==> config.mk <==
export PLATFORM = ihp-sg13g2
export DESIGN_NAME = evo_rst_seq
export DESIGN_NICKNAME = d
export VERILOG_FILES = /design/src/rtl/evo_rst_seq.sv
export SDC_FILE = /design/constraint.sdc
export NUM_CORES = 1
export LEC_CHECK = 0
export BUFFER_PORTS_ARGS = -buffer_cell sg13g2_buf_2
export CAP_MARGIN = 25
export CELL_PAD_IN_SITES_DETAIL_PLACEMENT = 1
export CELL_PAD_IN_SITES_GLOBAL_PLACEMENT = 1
export CORE_MARGIN = 25
export CORE_UTILIZATION = 49
export DETAILED_ROUTE_END_ITERATION = 8
export GPL_ROUTABILITY_DRIVEN = 0
export GPL_TIMING_DRIVEN = 0
export PLACE_DENSITY = 0.88
export SLEW_MARGIN = 20
export SYNTH_ARGS = -nofsm -noshare
export SYNTH_HDL_FRONTEND = slang
export SYNTH_SLANG_ARGS = --single-unit
==> constraint.sdc <==
create_clock -name clk_bsp -period 1.5 [get_ports clk_bsp]
set_input_delay 0.15 -clock clk_bsp [delete_from_list [all_inputs] [get_ports clk_bsp]]
set_output_delay 0.15 -clock clk_bsp [all_outputs]
set_load 0.02 [all_outputs]
==> src/rtl/evo_rst_seq.sv <==
// Power/reset sequencer: releases reset domains in ascending order on en1mhz ticks once PLL
// lock is stable, drains them in reverse on a 4-phase software request, drops all on lock loss.
module evo_rst_seq #(
    parameter int NUM_DOMAINS = 4,
    parameter int DELAY_US    = 8,
    parameter int CNT_WIDTH   = 8
) (
    input  logic                   clk_bsp,
    input  logic                   reset_n,
    input  logic                   en1mhz,
    input  logic                   pll_locked,
    input  logic                   sw_rst_req,
    input  logic                   clr_lock_lost,
    output logic [NUM_DOMAINS-1:0] dom_rstn,
    output logic                   sw_rst_ack,
    output logic [1:0]             seq_state,
    output logic                   seq_busy,
    output logic                   lock_lost
);

    localparam int IDX_W = (NUM_DOMAINS > 1) ? $clog2(NUM_DOMAINS) : 1;
    localparam int DLY_I = (DELAY_US < 1) ? 1 : DELAY_US;
    localparam logic [CNT_WIDTH-1:0] DLY      = CNT_WIDTH'(DLY_I);
    localparam logic [CNT_WIDTH-1:0] CNT_ONE  = CNT_WIDTH'(1);
    localparam logic [IDX_W-1:0]     IDX_LAST = IDX_W'(NUM_DOMAINS - 1);
    localparam logic [IDX_W-1:0]     IDX_ONE  = IDX_W'(1);

    typedef enum logic [1:0] {
        ST_HOLD    = 2'd0,
        ST_RELEASE = 2'd1,
        ST_RUN     = 2'd2,
        ST_DRAIN   = 2'd3
    } seq_state_e;

    logic                   lock_meta_r;
    logic                   lock_sync_r;
    seq_state_e             state_r,  state_s;
    logic [IDX_W-1:0]       idx_r,    idx_s;
    logic [CNT_WIDTH-1:0]   cnt_r,    cnt_s;
    logic [NUM_DOMAINS-1:0] dom_r,    dom_s;
    logic                   ack_r,    ack_s;
    logic                   pend_r,   pend_s;
    logic                   lost_r,   lost_s;
    logic                   busy_r,   busy_s;
    logic                   pend_set_s;
    logic                   lock_drop_s;

    // Two-flop synchroniser for the asynchronous PLL lock.
    always_ff @(posedge clk_bsp or negedge reset_n) begin
        if (!reset_n) begin
            lock_meta_r <= 1'b0;
            lock_sync_r <= 1'b0;
        end else begin
            lock_meta_r <= pll_locked;
            lock_sync_r <= lock_meta_r;
        end
    end

    // Sequencer state and registered outputs.
    always_ff @(posedge clk_bsp or negedge reset_n) begin
        if (!reset_n) begin
            state_r <= ST_HOLD;
            idx_r   <= '0;
            cnt_r   <= '0;
            dom_r   <= '0;
            ack_r   <= 1'b0;
            pend_r  <= 1'b0;
            lost_r  <= 1'b0;
            busy_r  <= 1'b1;
        end else begin
            state_r <= state_s;
            idx_r   <= idx_s;
            cnt_r   <= cnt_s;
            dom_r   <= dom_s;
            ack_r   <= ack_s;
            pend_r  <= pend_s;
            lost_r  <= lost_s;
            busy_r  <= busy_s;
        end
    end

    // Next-state logic; lock loss outranks every other event.
    always_comb begin
        state_s     = state_r;
        idx_s       = idx_r;
        cnt_s       = cnt_r;
        dom_s       = dom_r;
        ack_s       = ack_r & sw_rst_req;
        pend_set_s  = sw_rst_req & ~ack_r;
        pend_s      = pend_r;
        lost_s      = clr_lock_lost ? 1'b0 : lost_r;
        lock_drop_s = (state_r != ST_HOLD) && !lock_sync_r;

        if (lock_drop_s) begin
            state_s = ST_HOLD;
            idx_s   = '0;
            dom_s   = '0;
            lost_s  = 1'b1;
            pend_s  = pend_r | pend_set_s;
        end else begin
            case (state_r)
                ST_HOLD: begin
                    dom_s  = '0;
                    idx_s  = '0;
                    pend_s = pend_r | pend_set_s;
                    if (lock_sync_r) begin
                        state_s = ST_RELEASE;
                        cnt_s   = DLY;
                    end else begin
                        state_s = ST_HOLD;
                    end
                end
                ST_RELEASE: begin
                    pend_s = pend_r | pend_set_s;
                    if (en1mhz) begin
                        if (cnt_r == CNT_ONE) begin
                            dom_s[idx_r] = 1'b1;
                            if (idx_r == IDX_LAST) begin
                                // A pending request is acknowledged on arrival in RUN.
                                state_s = ST_RUN;
                                ack_s   = ack_s | pend_s;
                                pend_s  = 1'b0;
                            end else begin
                                idx_s = idx_r + IDX_ONE;
                                cnt_s = DLY;
                            end
                        end else begin
                            cnt_s = cnt_r - CNT_ONE;
                        end
                    end else begin
                        cnt_s = cnt_r;
                    end
                end
                ST_RUN: begin
                    dom_s = '1;
                    if (pend_set_s) begin
                        pend_s  = 1'b1;
                        state_s = ST_DRAIN;
                        idx_s   = IDX_LAST;
                    end else begin
                        state_s = ST_RUN;
                    end
                end
                ST_DRAIN: begin
                    if (en1mhz) begin
                        dom_s[idx_r] = 1'b0;
                        if (idx_r == '0) begin
                            state_s = ST_RELEASE;
                            idx_s   = '0;
                            cnt_s   = DLY;
                        end else begin
                            idx_s = idx_r - IDX_ONE;
                        end
                    end else begin
                        idx_s = idx_r;
                    end
                end
                default: begin
                    state_s = ST_HOLD;
                    idx_s   = '0;
                    dom_s   = '0;
                end
            endcase
        end

        busy_s = (state_s != ST_RUN);
    end

    assign dom_rstn   = dom_r;
    assign sw_rst_ack = ack_r;
    assign seq_state  = state_r;
    assign seq_busy   = busy_r;
    assign lock_lost  = lost_r;

endmodule

-- Word level (Yosys, flattened, before mapping)
Index checks and enable logic that the tools add are counted.
W data, S select, Z words.
- word-level logic and storage cells: 97
- bits in registers: 22
- input bits: 6
- output and inout bits: 9
- order comparisons: 2
- bitwise gates (word level): 9
- reductions and logical operators: 13
- muxes and demuxes: 44
- equal/unequal tests: 16
- add/subtract/negate cells: 3
- operators by type and width (operator ; count):
    $mux W8 ; 6
    $mux W2 ; 13
    $pmux W8 S3 ; 1
    $ne A3 B3 Y1 const B ; 6
    $mux W4 ; 4
    $pmux W2 S4 ; 2
    $pmux W4 S4 ; 1
    $mux W1 ; 15
    $ne A2 B2 Y1 const B ; 5
    $eq A8 B1 Y1 const B ; 1
    $sub A8 B1 Y8 const B ; 1
    $reduce_and A7 Y1 ; 1
    $eq A2 B2 Y1 const B ; 3
    $reduce_and A5 Y1 ; 1
    $and A4 B4 Y4 ; 1
    $logic_not A2 Y1 ; 2
    $not A4 Y4 ; 1
    $or A4 B4 Y4 ; 1
    $reduce_bool A2 Y1 ; 2
    $reduce_bool A4 Y1 ; 1
    $lt A2 B3 Y1 const B ; 1
    $pmux W1 S3 ; 1
    $reduce_and A3 Y1 ; 1
    $reduce_bool A3 Y1 ; 1
    11 further kinds ; 15

-- Depth between registers and ports, before layout
Gate-level depths: netlist of run 1.
- depth in word-level cells: 9
- gate-level depth with buffers: 6
- mapped depth without buffers: 4

-- Worst setup path before layout of run 1
OpenSTA, ideal clock, no wires.
- kind: reg2reg
- start: register state_r[0], in the netlist seq_state[0]
- end: register cnt_r[5]
- path slack: 0.491 ns
- arrival: 0.884 ns
- stages on the path, launching flop included: 7
- period minus slack after synthesis: 1.009 ns
- path buffers: 2
- data required time: 1.376 ns
- library setup time: 0.124 ns
- cells stage by stage: dfrbpq_1 > buf_8 > nor2b_2 > and3_1 > buf_2 > nand3_1 > a21oi_1
- word-level cells in the longest chain between the ends: 4
- elaborated cells on any way between the ends: 14
- those cells by class: eq/ne: 7; mux: 1; bitwise: 1; reduce/logical: 5
- RTL lines (element ; line ; source):
    start: declaration ; 37 ; seq_state_e state_r, state_s;
    start signal: assignment ; 71 ; state_r <= state_s;
    branches (longest 4 deep; another with $reduce_and A7 Y1) ; -- ;
    end signal: assignment ; 73 ; cnt_r <= cnt_s;
    end: declaration ; 39 ; logic [CNT_WIDTH-1:0] cnt_r, cnt_s;
Several ways; the timed one is not identified.
A chain may end at the register's enable or synchronous reset.

-- Final worst setup path of run 1
- start: register cnt_r[3]
- end: register idx_r[1]
- word-level cells in the longest chain between the ends: 3
- RTL lines (element ; line ; source):
    $eq A8 B1 Y1 ; 116 ; if (cnt_r == CNT_ONE) begin
    $ne A3 B3 Y1 (no source line) ; -- ;
    $reduce_and A5 Y1 (no source line) ; -- ;
    end signal: assignment ; 72 ; idx_r <= idx_s;
    end: declaration ; 38 ; logic [IDX_W-1:0] idx_r, idx_s;
No other way between the ends.

==> out/results.txt, run 1 <==
Worst r2r src: cnt_r[3]$_DFFE_PN0P_
Syn nets: 153
Area of the mapped netlist: 2280 um^2
Worst IR drop on VDD: 4.98 mV
WP buf/inv: 0
CP Data Arrival Time: 1290 ps
Site Rows: 17
CTS H-Tree Depth: 2
R2r setup slk: 270 ps
Die Ht: 118 um
Worst Tran Pin Value: 352 ps
Cell variety after synth: 29
Tapcell count: 0
Type of origin of the critical path: flop
Synth top area share: 47.4%
Pleak: 105 nW
Final count of hold timing violations: 0
Slowest-stage cell, CP: nor4_2
Slew headroom: 86.0%
Pins over their fanout limit: 0
Root buf cell: buf_2
Crit-path cells: nor4_2 > and3_2 > o21ai_1 > a221oi_1
Setup TNS: 0 ps
Syn Area/Cell: 15.5 um^2
Hold_buf cts: 0
Fmax: 816 MHz
Setup CP Type: flop to flop
Synth warnings: 1
Io pins: 15
CP max FO: 6
Slew Limit Fails: 0
Yosys reg bits: 22
Hold wc startpoint: clr_lock_lost
Initial antenna violation count: 0
Yosys top cell by area: dfrbpq_1
Hold WC Path Type: primary input to flop
Die X: 118 um
Syn Inst Count: 147
Core Area: 4350 um^2
DRT antenna net count: 0
Max-cap violations: 0
Final Core Density: 58.2%
Max Buffers Root-to-Sink: 2
WL/cell: 26.7 um
Area contributors post-synth: dfrbpq_1 (47%), a21oi_1 (7.6%), nor2_1 (4.5%), o21ai_1 (4.4%), nand3_1 (3.6%)
CP Data Required Time: 1560 ps
Most frequent cells in the layout: dfrbpq_1 (22), buf_2 (21), a21oi_1 (19)
Commonest non-fill, non-tap cell in the layout: dfrbpq_1
Routed WL: 4730 um
Outcome: completed
Delay-heaviest family, CP: simple AND/OR/NAND/NOR gates
Synth-to-Final Area Change: 11.2%
Final setup vio count: 0
Clk slew on worst S/H paths: 70 ps
Seq/Total Area, Yosys: 47.4%
Port buffer count: 13
Tot GR Track Use: 5.02%
Post-CTS Resized: 0
Share of cells above drive strength 1: 16.4%
Post-route setup slack: 274 ps
Worst-Skew Late Latency: 200 ps
DRT iter0 DRCs: 83
Hold path endpoint: lock_lost$_DFFE_PN0P_
Initial Utilization: 52.3%
Clock Skew: 10.3 ps
Antenna diode count: 0
DR pass1 iterations: 4
R2r endpoint: idx_r[1]$_DFFE_PN0P_
First-pass GRT wire length: 7840 um
Worst setup EP type: flop
Final clock period utilization by the worst path: 81.7%
Die area: 14000 um^2
Via count: 1172
Final Net Count: 183
Pwr per Cell Area: 555 nW/um^2
Hpwl dp: 3740 um
Pre-CTS worst setup slack: 325 ps
Vias in the first global route: 1173
Largest net degree at the start of global routing: 9
Unrepaired setup endpoints after global routing: no
Final min period: 1230 ps
Postcts setup bufs: 0
CTS tree: built
Hold path depth: 3
Worst r2r path cells: 4
CP startpoint: cnt_r[3]$_DFFE_PN0P_
DRC: 0
Hold WS: 129 ps
Worst path max stage delay: 290 ps
TritonCTS buffer count: 5
Clock Sinks: 22
Global route overflow: 0
Via density: 6.62
cell usage after synthesis:
| library cell | instances |
|---|---|
| nor2b_1 | 3 |
| nand3b_1 | 1 |
| nor4_1 | 4 |
| nand2b_1 | 8 |
| and3_2 | 1 |
| dfrbpq_1 | 22 |
| and2_1 | 5 |
| nor3_1 | 7 |
| nand2b_2 | 1 |
| buf_2 | 3 |
| a21o_1 | 3 |
| or2_1 | 1 |
| and3_1 | 1 |
| a22oi_1 | 1 |
| nor2b_2 | 1 |
| buf_1 | 1 |
| a221oi_1 | 3 |
| nor4_2 | 1 |
| and4_1 | 1 |
| mux2_1 | 2 |
| nand3_1 | 9 |
| nand4_1 | 2 |
| o21ai_1 | 11 |
| nor2_1 | 14 |
| inv_1 | 12 |
| or3_2 | 1 |
| a21oi_1 | 19 |
| buf_8 | 3 |
| nand2_1 | 6 |
worst max-delay path by stage:
stage                     depth (start not counted)                      to
after floorplan                                   6    cnt_r[5]$_DFFE_PN0P_
after global placement                            4    idx_r[1]$_DFFE_PN0P_
after detailed placement                          7    sw_rst_ack$_DFF_PN0_
after CTS                                         4    idx_r[1]$_DFFE_PN0P_
after global routing                              4  seq_state[1]$_DFF_PN0_
final                                             4    idx_r[1]$_DFFE_PN0P_
tightest hold or removal path, cell delays in order:
cell,delay (ps)
buf_2,50
nand2b_1,60
o21ai_1,40
power breakdown:
part | internal, mW | switching [mW]
clock | 0.0707 | 0.125
combinational | 0.101 | 0.148
sequential | 0.905 | 0.0567
total | 1.08 | 0.329
flip-flops by register name, summed over array words and instances, names as in the netlist:
name / cells
cnt_r: 8
dom_rstn: 4
idx_r: 2
seq_state: 2
lock_lost: 1
lock_meta_r: 1
lock_sync_r: 1
pend_r: 1
seq_busy: 1
sw_rst_ack: 1
metal layers:
| metal | routed length [um] | track usage, % | vias to the layer above |
|---|---|---|---|
| Metal3 | 1890 | 7.27 | 40 |
| Metal4 | 150 | 0 | 0 |
| Metal5 | 0 | 0 | - |
| Metal2 | 2700 | 13.6 | 545 |
| Metal1 | - | - | 587 |
cell type report:
class	instances	area (um^2)
clock buffers	5	45.4
clock inverters	2	10.9
plain buffers	7	105
fillers	314	1820
repair buffers	23	200
inverters	12	65.3
multi-input cells	106	1030
flip-flops and latches	22	1080
cells by family (layout without fill, tap and decap cells):
kind of cell / after synthesis / count (layout) / synth area share [%]
AO/OA/AOI/OAI: 37 / 37 / 16.0
AND/OR/NAND/NOR: 67 / 67 / 27.5
multiplexers: 2 / 2 / 1.59
buffers and inverters: 19 / 49 / 7.50
flip-flops: 22 / 22 / 47.4
through the flow:
| stage | instance area (um^2) | instances | power (mW) |
|---|---|---|---|
| global placement | 2390 | 160 | 1.19 |
| floorplan | 2280 | 147 | 1.14 |
| CTS | 2510 | 176 | 1.41 |
| global route | 2530 | 177 | 1.48 |
| finish | 2530 | 177 | 1.41 |
| detailed placement | 2460 | 169 | 1.22 |
Note: power is estimated with default switching activity, not from simulation.
==> run 2: changes to the inputs <==
--- a/config.mk
+++ b/config.mk
@@ -10,11 +10,11 @@
 export CELL_PAD_IN_SITES_DETAIL_PLACEMENT = 1
 export CELL_PAD_IN_SITES_GLOBAL_PLACEMENT = 1
 export CORE_MARGIN = 25
-export CORE_UTILIZATION = 49
+export CORE_UTILIZATION = 46
 export DETAILED_ROUTE_END_ITERATION = 8
 export GPL_ROUTABILITY_DRIVEN = 0
 export GPL_TIMING_DRIVEN = 0
-export PLACE_DENSITY = 0.88
+export PLACE_DENSITY = 0.84
 export SLEW_MARGIN = 20
 export SYNTH_ARGS = -nofsm -noshare
 export SYNTH_HDL_FRONTEND = slang
==> constraint.sdc (replaced) <==
create_clock -name clk_bsp -period 1.2 [get_ports clk_bsp]
set_input_delay 0.12 -clock clk_bsp [delete_from_list [all_inputs] [get_ports clk_bsp]]
set_output_delay 0.12 -clock clk_bsp [all_outputs]
set_load 0.02 [all_outputs]
==> out/results.txt, run 2 (same netlist as run 1, synthesis figures left out) <==
Vias in the first global route: 1165 (-0.68%)
Final Net Count: 186 (+1.6%)
Max Buffers Root-to-Sink: 2 (unchanged)
CP Data Arrival Time: 1190 ps (-100 ps)
Most frequent cells in the layout: dfrbpq_1 (22), buf_2 (18), a21oi_1 (18)
Hold WS: 114 ps (-15.5 ps)
Unrepaired setup endpoints after global routing: no
Wire length on Metal3: 1980 um (+5.1%)
Tapcell count: 0 (unchanged)
Clk slew on worst S/H paths: 40 ps (-30 ps)
Int Pwr: 1.43 mW (+33%)
Final clock period utilization by the worst path: 95.0% (+13 points)
Pins over their fanout limit: 0 (unchanged)
Final count of hold timing violations: 0 (unchanged)
DRT iter0 DRCs: 70 (-16%)
Share of cells above drive strength 1: 17.8% (+1.4 points)
Root buf cell: buf_4
Initial Utilization: 48.0% (-4.3 points)
Port buffer count: 13 (unchanged)
Biggest register: cnt_r
Outcome: completed
Type of origin of the critical path: flop
WL/cell: 26.3 um (-1.6%)
Fmax: 878 MHz (+7.6%)
Clock Skew: 3.48 ps (-6.83 ps)
DRT antenna net count: 0 (unchanged)
Final min period: 1140 ps (-86.8 ps)
TritonCTS buffer count: 5 (unchanged)
Dpl cells: 169 (unchanged)
Routed WL: 4740 um (about the same)
Pwr per Cell Area: 713 nW/um^2 (+28%)
Setup CP Type: flop to flop
Max reg flops: 8 (unchanged)
Tot GR Track Use: 4.81% (-0.21 points)
Slew Limit Fails: 0 (unchanged)
Switching power: 0.419 mW (+27%)
Die Ht: 120 um (+1.9%)
Setup TNS: 0 ps (unchanged)
Post-route Metal2 wirelength: 2660 um (-1.4%)
Core Area: 4740 um^2 (+8.9%)
Die area: 14500 um^2 (+3.7%)
Max-cap violations: 0 (unchanged)
R2r setup slk: 60 ps (-210 ps)
Clock Sinks: 22 (unchanged)
R2r endpoint: idx_r[1]$_DFFE_PN0P_
Hold path depth: 3 (unchanged)
CTS H-Tree Depth: 2 (unchanged)
DRC: 0 (unchanged)
Initial antenna violation count: 0 (unchanged)
Largest net degree at the start of global routing: 9 (unchanged)
Worst-Skew Late Latency: 190 ps (about the same)
CP Data Required Time: 1250 ps (-310 ps)
Combinational share of power: 16.8% (-0.9 points)
Global route overflow: 0 (unchanged)
Worst r2r path cells: 6 (+2)
Clk pwr share: 17.7% (+3.8 points)
CTS tree: built
Worst r2r src: seq_state[0]$_DFF_PN0_
First-pass GRT wire length: 7660 um (-2.3%)
Antenna diode count: 0 (unchanged)
Sw frac: 22.7% (-0.74 points)
Hold WC Path Type: primary input to flop
Hpwl dp: 3570 um (-4.5%)
Worst setup EP type: flop
Hold wc startpoint: sw_rst_req
DR pass1 iterations: 4 (unchanged)
Commonest non-fill, non-tap cell in the layout: dfrbpq_1
Worst IR drop on VDD: 4.86 mV (-2.5%)
Slew headroom: 89.2% (+3.2 points)
Pleak: 125 nW (+20%)
Post-route total power: 1.85 mW (+31%)
Die X: 120 um (+1.9%)
Hold path endpoint: sw_rst_ack$_DFF_PN0_
Via density: 6.51 (-1.7%)
Final std cells w/o fill: 180 (+1.7%)
Flop pwr share: 65.4% (-3.0 points)
Synth-to-Final Area Change: 13.8%
CP max FO: 8 (+2)
Worst Tran Pin Value: 271 ps (-80.7 ps)
Site Rows: 18 (+1)
Via count: 1172 (unchanged)
Final setup vio count: 0 (unchanged)
Wire length on Metal4: 94 um (-37%)
Io pins: 15 (unchanged)
-- run 2: repair_timing --
| item | 4_1_cts | 5_1_grt |
|---|---|---|
| endpoints found under the hold margin | 0 | 1 |
| setup endpoints to repair | 1 | 11 |
| setup buffers | 0 | 3 |
| gates resized for setup | 1 | 2 |
| pin swaps | 0 | 2 |
| hold buffers | 0 | 1 |
-- run 2: final cells by class --
class	count	area, um^2
plain buffers	7	105
clock buffers	5	72.6
clock inverters	2	10.9
fillers	344	2150
inverters	12	65.3
multi-input cells	106	1030
flip-flops and latches	22	1080
repair buffers	26	225
-- run 2: worst max-delay path by stage --
stage	from	endpoint	cells after the start	slack [ps]
floorplan	seq_state[0]$_DFF_PN0_	cnt_r[5]$_DFFE_PN0P_	6	190
global route	seq_state[0]$_DFF_PN0_	idx_r[1]$_DFFE_PN0P_	6	4
detailed placement	lock_sync_r$_DFF_PN0_	cnt_r[5]$_DFFE_PN0P_	7	20
global placement	cnt_r[2]$_DFFE_PN0P_	idx_r[1]$_DFFE_PN0P_	4	50
finish	seq_state[0]$_DFF_PN0_	idx_r[1]$_DFFE_PN0P_	6	60
CTS	cnt_r[3]$_DFFE_PN0P_	idx_r[1]$_DFFE_PN0P_	4	6
-- run 2: per-stage QoR --
step                      setup slack [ps]  instance area (um^2)  util (%)
final                                 60.6                  2590      54.7
after global routing                  3.86                  2590      54.7
after CTS                             6.00                  2540      53.7
after detailed placement              20.3                  2460      51.9
after global placement                50.3                  2390      50.5
after floorplan                        191                  2280         -
-- run 2: critical path, cell delays in order, from the launching register on --
cell	delay, ps
dfrbpq_1	200
buf_8	90
buf_1	100
buf_1	190
inv_1	80
or3_2	180
a221oi_1	160
-- run 2: per-layer routing --
metal	vias to the layer above	share of wire, %	global-route usage [%]
Metal5	-	0	0
Metal1	595	-	-
Metal3	25	42	7.19
Metal4	0	2.0	0
Metal2	552	56	12.7
-- run 2: power by group through the flow --
| stage | clock network [mW] | registers (mW) | logic (mW) |
|---|---|---|---|
| after floorplan | 0 | 1.21 | 0.216 |
| after global placement | 0 | 1.21 | 0.275 |
| after detailed placement | 0 | 1.22 | 0.300 |
| after CTS | 0.336 | 1.21 | 0.301 |
| after global routing | 0.371 | 1.22 | 0.349 |
| final | 0.328 | 1.21 | 0.311 |
==> run 3: changes to the inputs <==
==> constraint.sdc (replaced) <==
create_clock -name clk_bsp -period 1.3 [get_ports clk_bsp]
set_input_delay 0.13 -clock clk_bsp [delete_from_list [all_inputs] [get_ports clk_bsp]]
set_output_delay 0.13 -clock clk_bsp [all_outputs]
set_load 0.02 [all_outputs]
==> out/results.txt, run 3 (same netlist as run 1, synthesis figures left out) <==
Core Area: 4740 um^2 (unchanged)
Via count: 1152 (-1.7%)
WL/cell: 26.6 um (+1.1%)
Die Ht: 120 um (unchanged)
TritonCTS buffer count: 5 (unchanged)
Switching power: 0.384 mW (-8.3%)
Root buf cell: buf_4
Delay-heaviest family, CP: simple AND/OR/NAND/NOR gates
Antenna diode count: 0 (unchanged)
Final min period: 1210 ps (+71.9 ps)
Final Net Count: 182 (-2.2%)
Pre-CTS worst setup slack: 120 ps (+100 ps)
Outcome: completed
First-pass GRT wire length: 7660 um (unchanged)
Fmax: 826 MHz (-5.9%)
DR pass1 iterations: 4 (unchanged)
CP Data Arrival Time: 1280 ps (+90 ps)
Worst Tran Pin Value: 366 ps (+94.6 ps)
Int Pwr: 1.31 mW (-8.2%)
Clock Skew: 5.58 ps (+2.10 ps)
DRT antenna net count: 0 (unchanged)
Final setup vio count: 0 (unchanged)
Synth-to-Final Area Change: 11.7%
Type of origin of the critical path: flop
Slowest-stage cell, CP: dfrbpq_1
Tapcell count: 0 (unchanged)
Postcts setup bufs: 0 (unchanged)
Worst-Skew Late Latency: 190 ps (about the same)
Slew Limit Fails: 0 (unchanged)
Cell Area, Placed: 2460 um^2 (unchanged)
Hpwl dp: 3570 um (unchanged)
Initial antenna violation count: 0 (unchanged)
Slew headroom: 85.4% (-3.8 points)
Clk slew on worst S/H paths: 40 ps (about the same)
Vias in the first global route: 1165 (unchanged)
Post-route total power: 1.69 mW (-8.2%)
Combinational share of power: 16.3% (-0.5 points)
Via density: 6.55 (+0.53%)
Pwr per Cell Area: 667 nW/um^2 (-6.5%)
Initial Utilization: 48.0% (unchanged)
CTS H-Tree Depth: 2 (unchanged)
Die area: 14500 um^2 (unchanged)
Sw frac: 22.7% (-0.027 points)
Largest net degree at the start of global routing: 9 (unchanged)
Flop pwr share: 65.8% (+0.4 points)
Unrepaired setup endpoints after global routing: no
Pins over their fanout limit: 0 (unchanged)
Cell area after layout: 2540 um^2 (-1.8%)
Site Rows: 18 (unchanged)
Io pins: 15 (unchanged)
Worst setup EP type: flop
Setup CP Type: flop to flop
CP max FO: 8 (unchanged)
Final clock period utilization by the worst path: 93.2% (-1.8 points)
Commonest non-fill, non-tap cell in the layout: dfrbpq_1
DRC: 0 (unchanged)
Global route overflow: 0 (unchanged)
Final Core Density: 53.7% (-1.0 points)
Pleak: 128 nW (+2.0%)
Crit-path cells: buf_8 > nor2b_2 > and3_1 > buf_2 > buf_1 > nand3_1 > a21oi_1
Share of cells above drive strength 1: 16.5% (-1.3 points)
CP Data Required Time: 1370 ps (+120 ps)
Worst path max stage delay: 200 ps (about the same)
Routed WL: 4680 um (-1.2%)
Post-route setup slack: 88.6 ps (+28.1 ps)
Setup TNS: 0 ps (unchanged)
Max Buffers Root-to-Sink: 2 (unchanged)
Final count of hold timing violations: 0 (unchanged)
Filler Cell Count: 347 (+0.87%)
Clock Sinks: 22 (unchanged)
Dpl cells: 169 (unchanged)
Biggest register: cnt_r
Die X: 120 um (unchanged)
Clk pwr share: 17.9% (+0.2 points)
Hold WC Path Type: primary input to flop
Most frequent cells in the layout: dfrbpq_1 (22), a21oi_1 (19), buf_2 (16)
CTS tree: built
Max reg flops: 8 (unchanged)
Worst IR drop on VDD: 3.85 mV (-21%)
Final std cells w/o fill: 176 (-2.2%)
Max-cap violations: 0 (unchanged)
Tot GR Track Use: 4.81% (unchanged)
Hold WS: 25.6 ps (-88.2 ps)
Port buffer count: 13 (unchanged)
DRT iter0 DRCs: 82 (+17%)
WP buf/inv: 3 (-1)
run 3: cell count changes in the layout (fill, tap and decap cells not counted), sizes merged:
cell         previous run  this run
dlygate4sd3             1         0
buf                    37        34
run 3: final timing paths:
check	from	endpoint	slack, ps	cells past startpoint
max	seq_state[0]$_DFF_PN0_	cnt_r[5]$_DFFE_PN0P_	90	7
min	pll_locked	lock_meta_r$_DFF_PN0_	30	1
max reg2reg	seq_state[0]$_DFF_PN0_	cnt_r[5]$_DFFE_PN0P_	90	7
min reg2reg	lock_meta_r$_DFF_PN0_	lock_sync_r$_DFF_PN0_	200	0
max in group asynchronous	reset_n	dom_rstn[0]$_DFFE_PN0P_	720	3
min in group asynchronous	reset_n	seq_state[1]$_DFF_PN0_	260	2
run 3: repair_timing:
action / 4_1_cts / 5_1_grt
hold buffers: 0 / 0
resized for setup: 0 / 0
endpoints found under the setup margin: 0 / 1
run 3: layout make-up:
class | instances | area (um^2) | area share, %
clock buffers | 5 | 72.6 | 2.86
flip-flops and latches | 22 | 1080 | 42.4
multi-input cells | 106 | 1030 | 40.4
clock inverters | 2 | 10.9 | 0.428
inverters | 12 | 65.3 | 2.57
repair buffers | 22 | 183 | 7.21
plain buffers | 7 | 105 | 4.14
run 3: power by group through the flow:
stage,sequential [mW],combinational (mW),clock (mW)
after floorplan,1.11,0.199,0
after global placement,1.12,0.253,0
after detailed placement,1.13,0.277,0
after CTS,1.12,0.277,0.311
after global routing,1.13,0.312,0.342
final,1.11,0.277,0.303
run 3: metal layers:
layer	global-route usage [%]	routed length (um)	vias up
Metal1	-	-	586
Metal2	12.7	2540	536
Metal3	7.19	1940	27
Metal4	0	170	3
Metal5	0	34	-
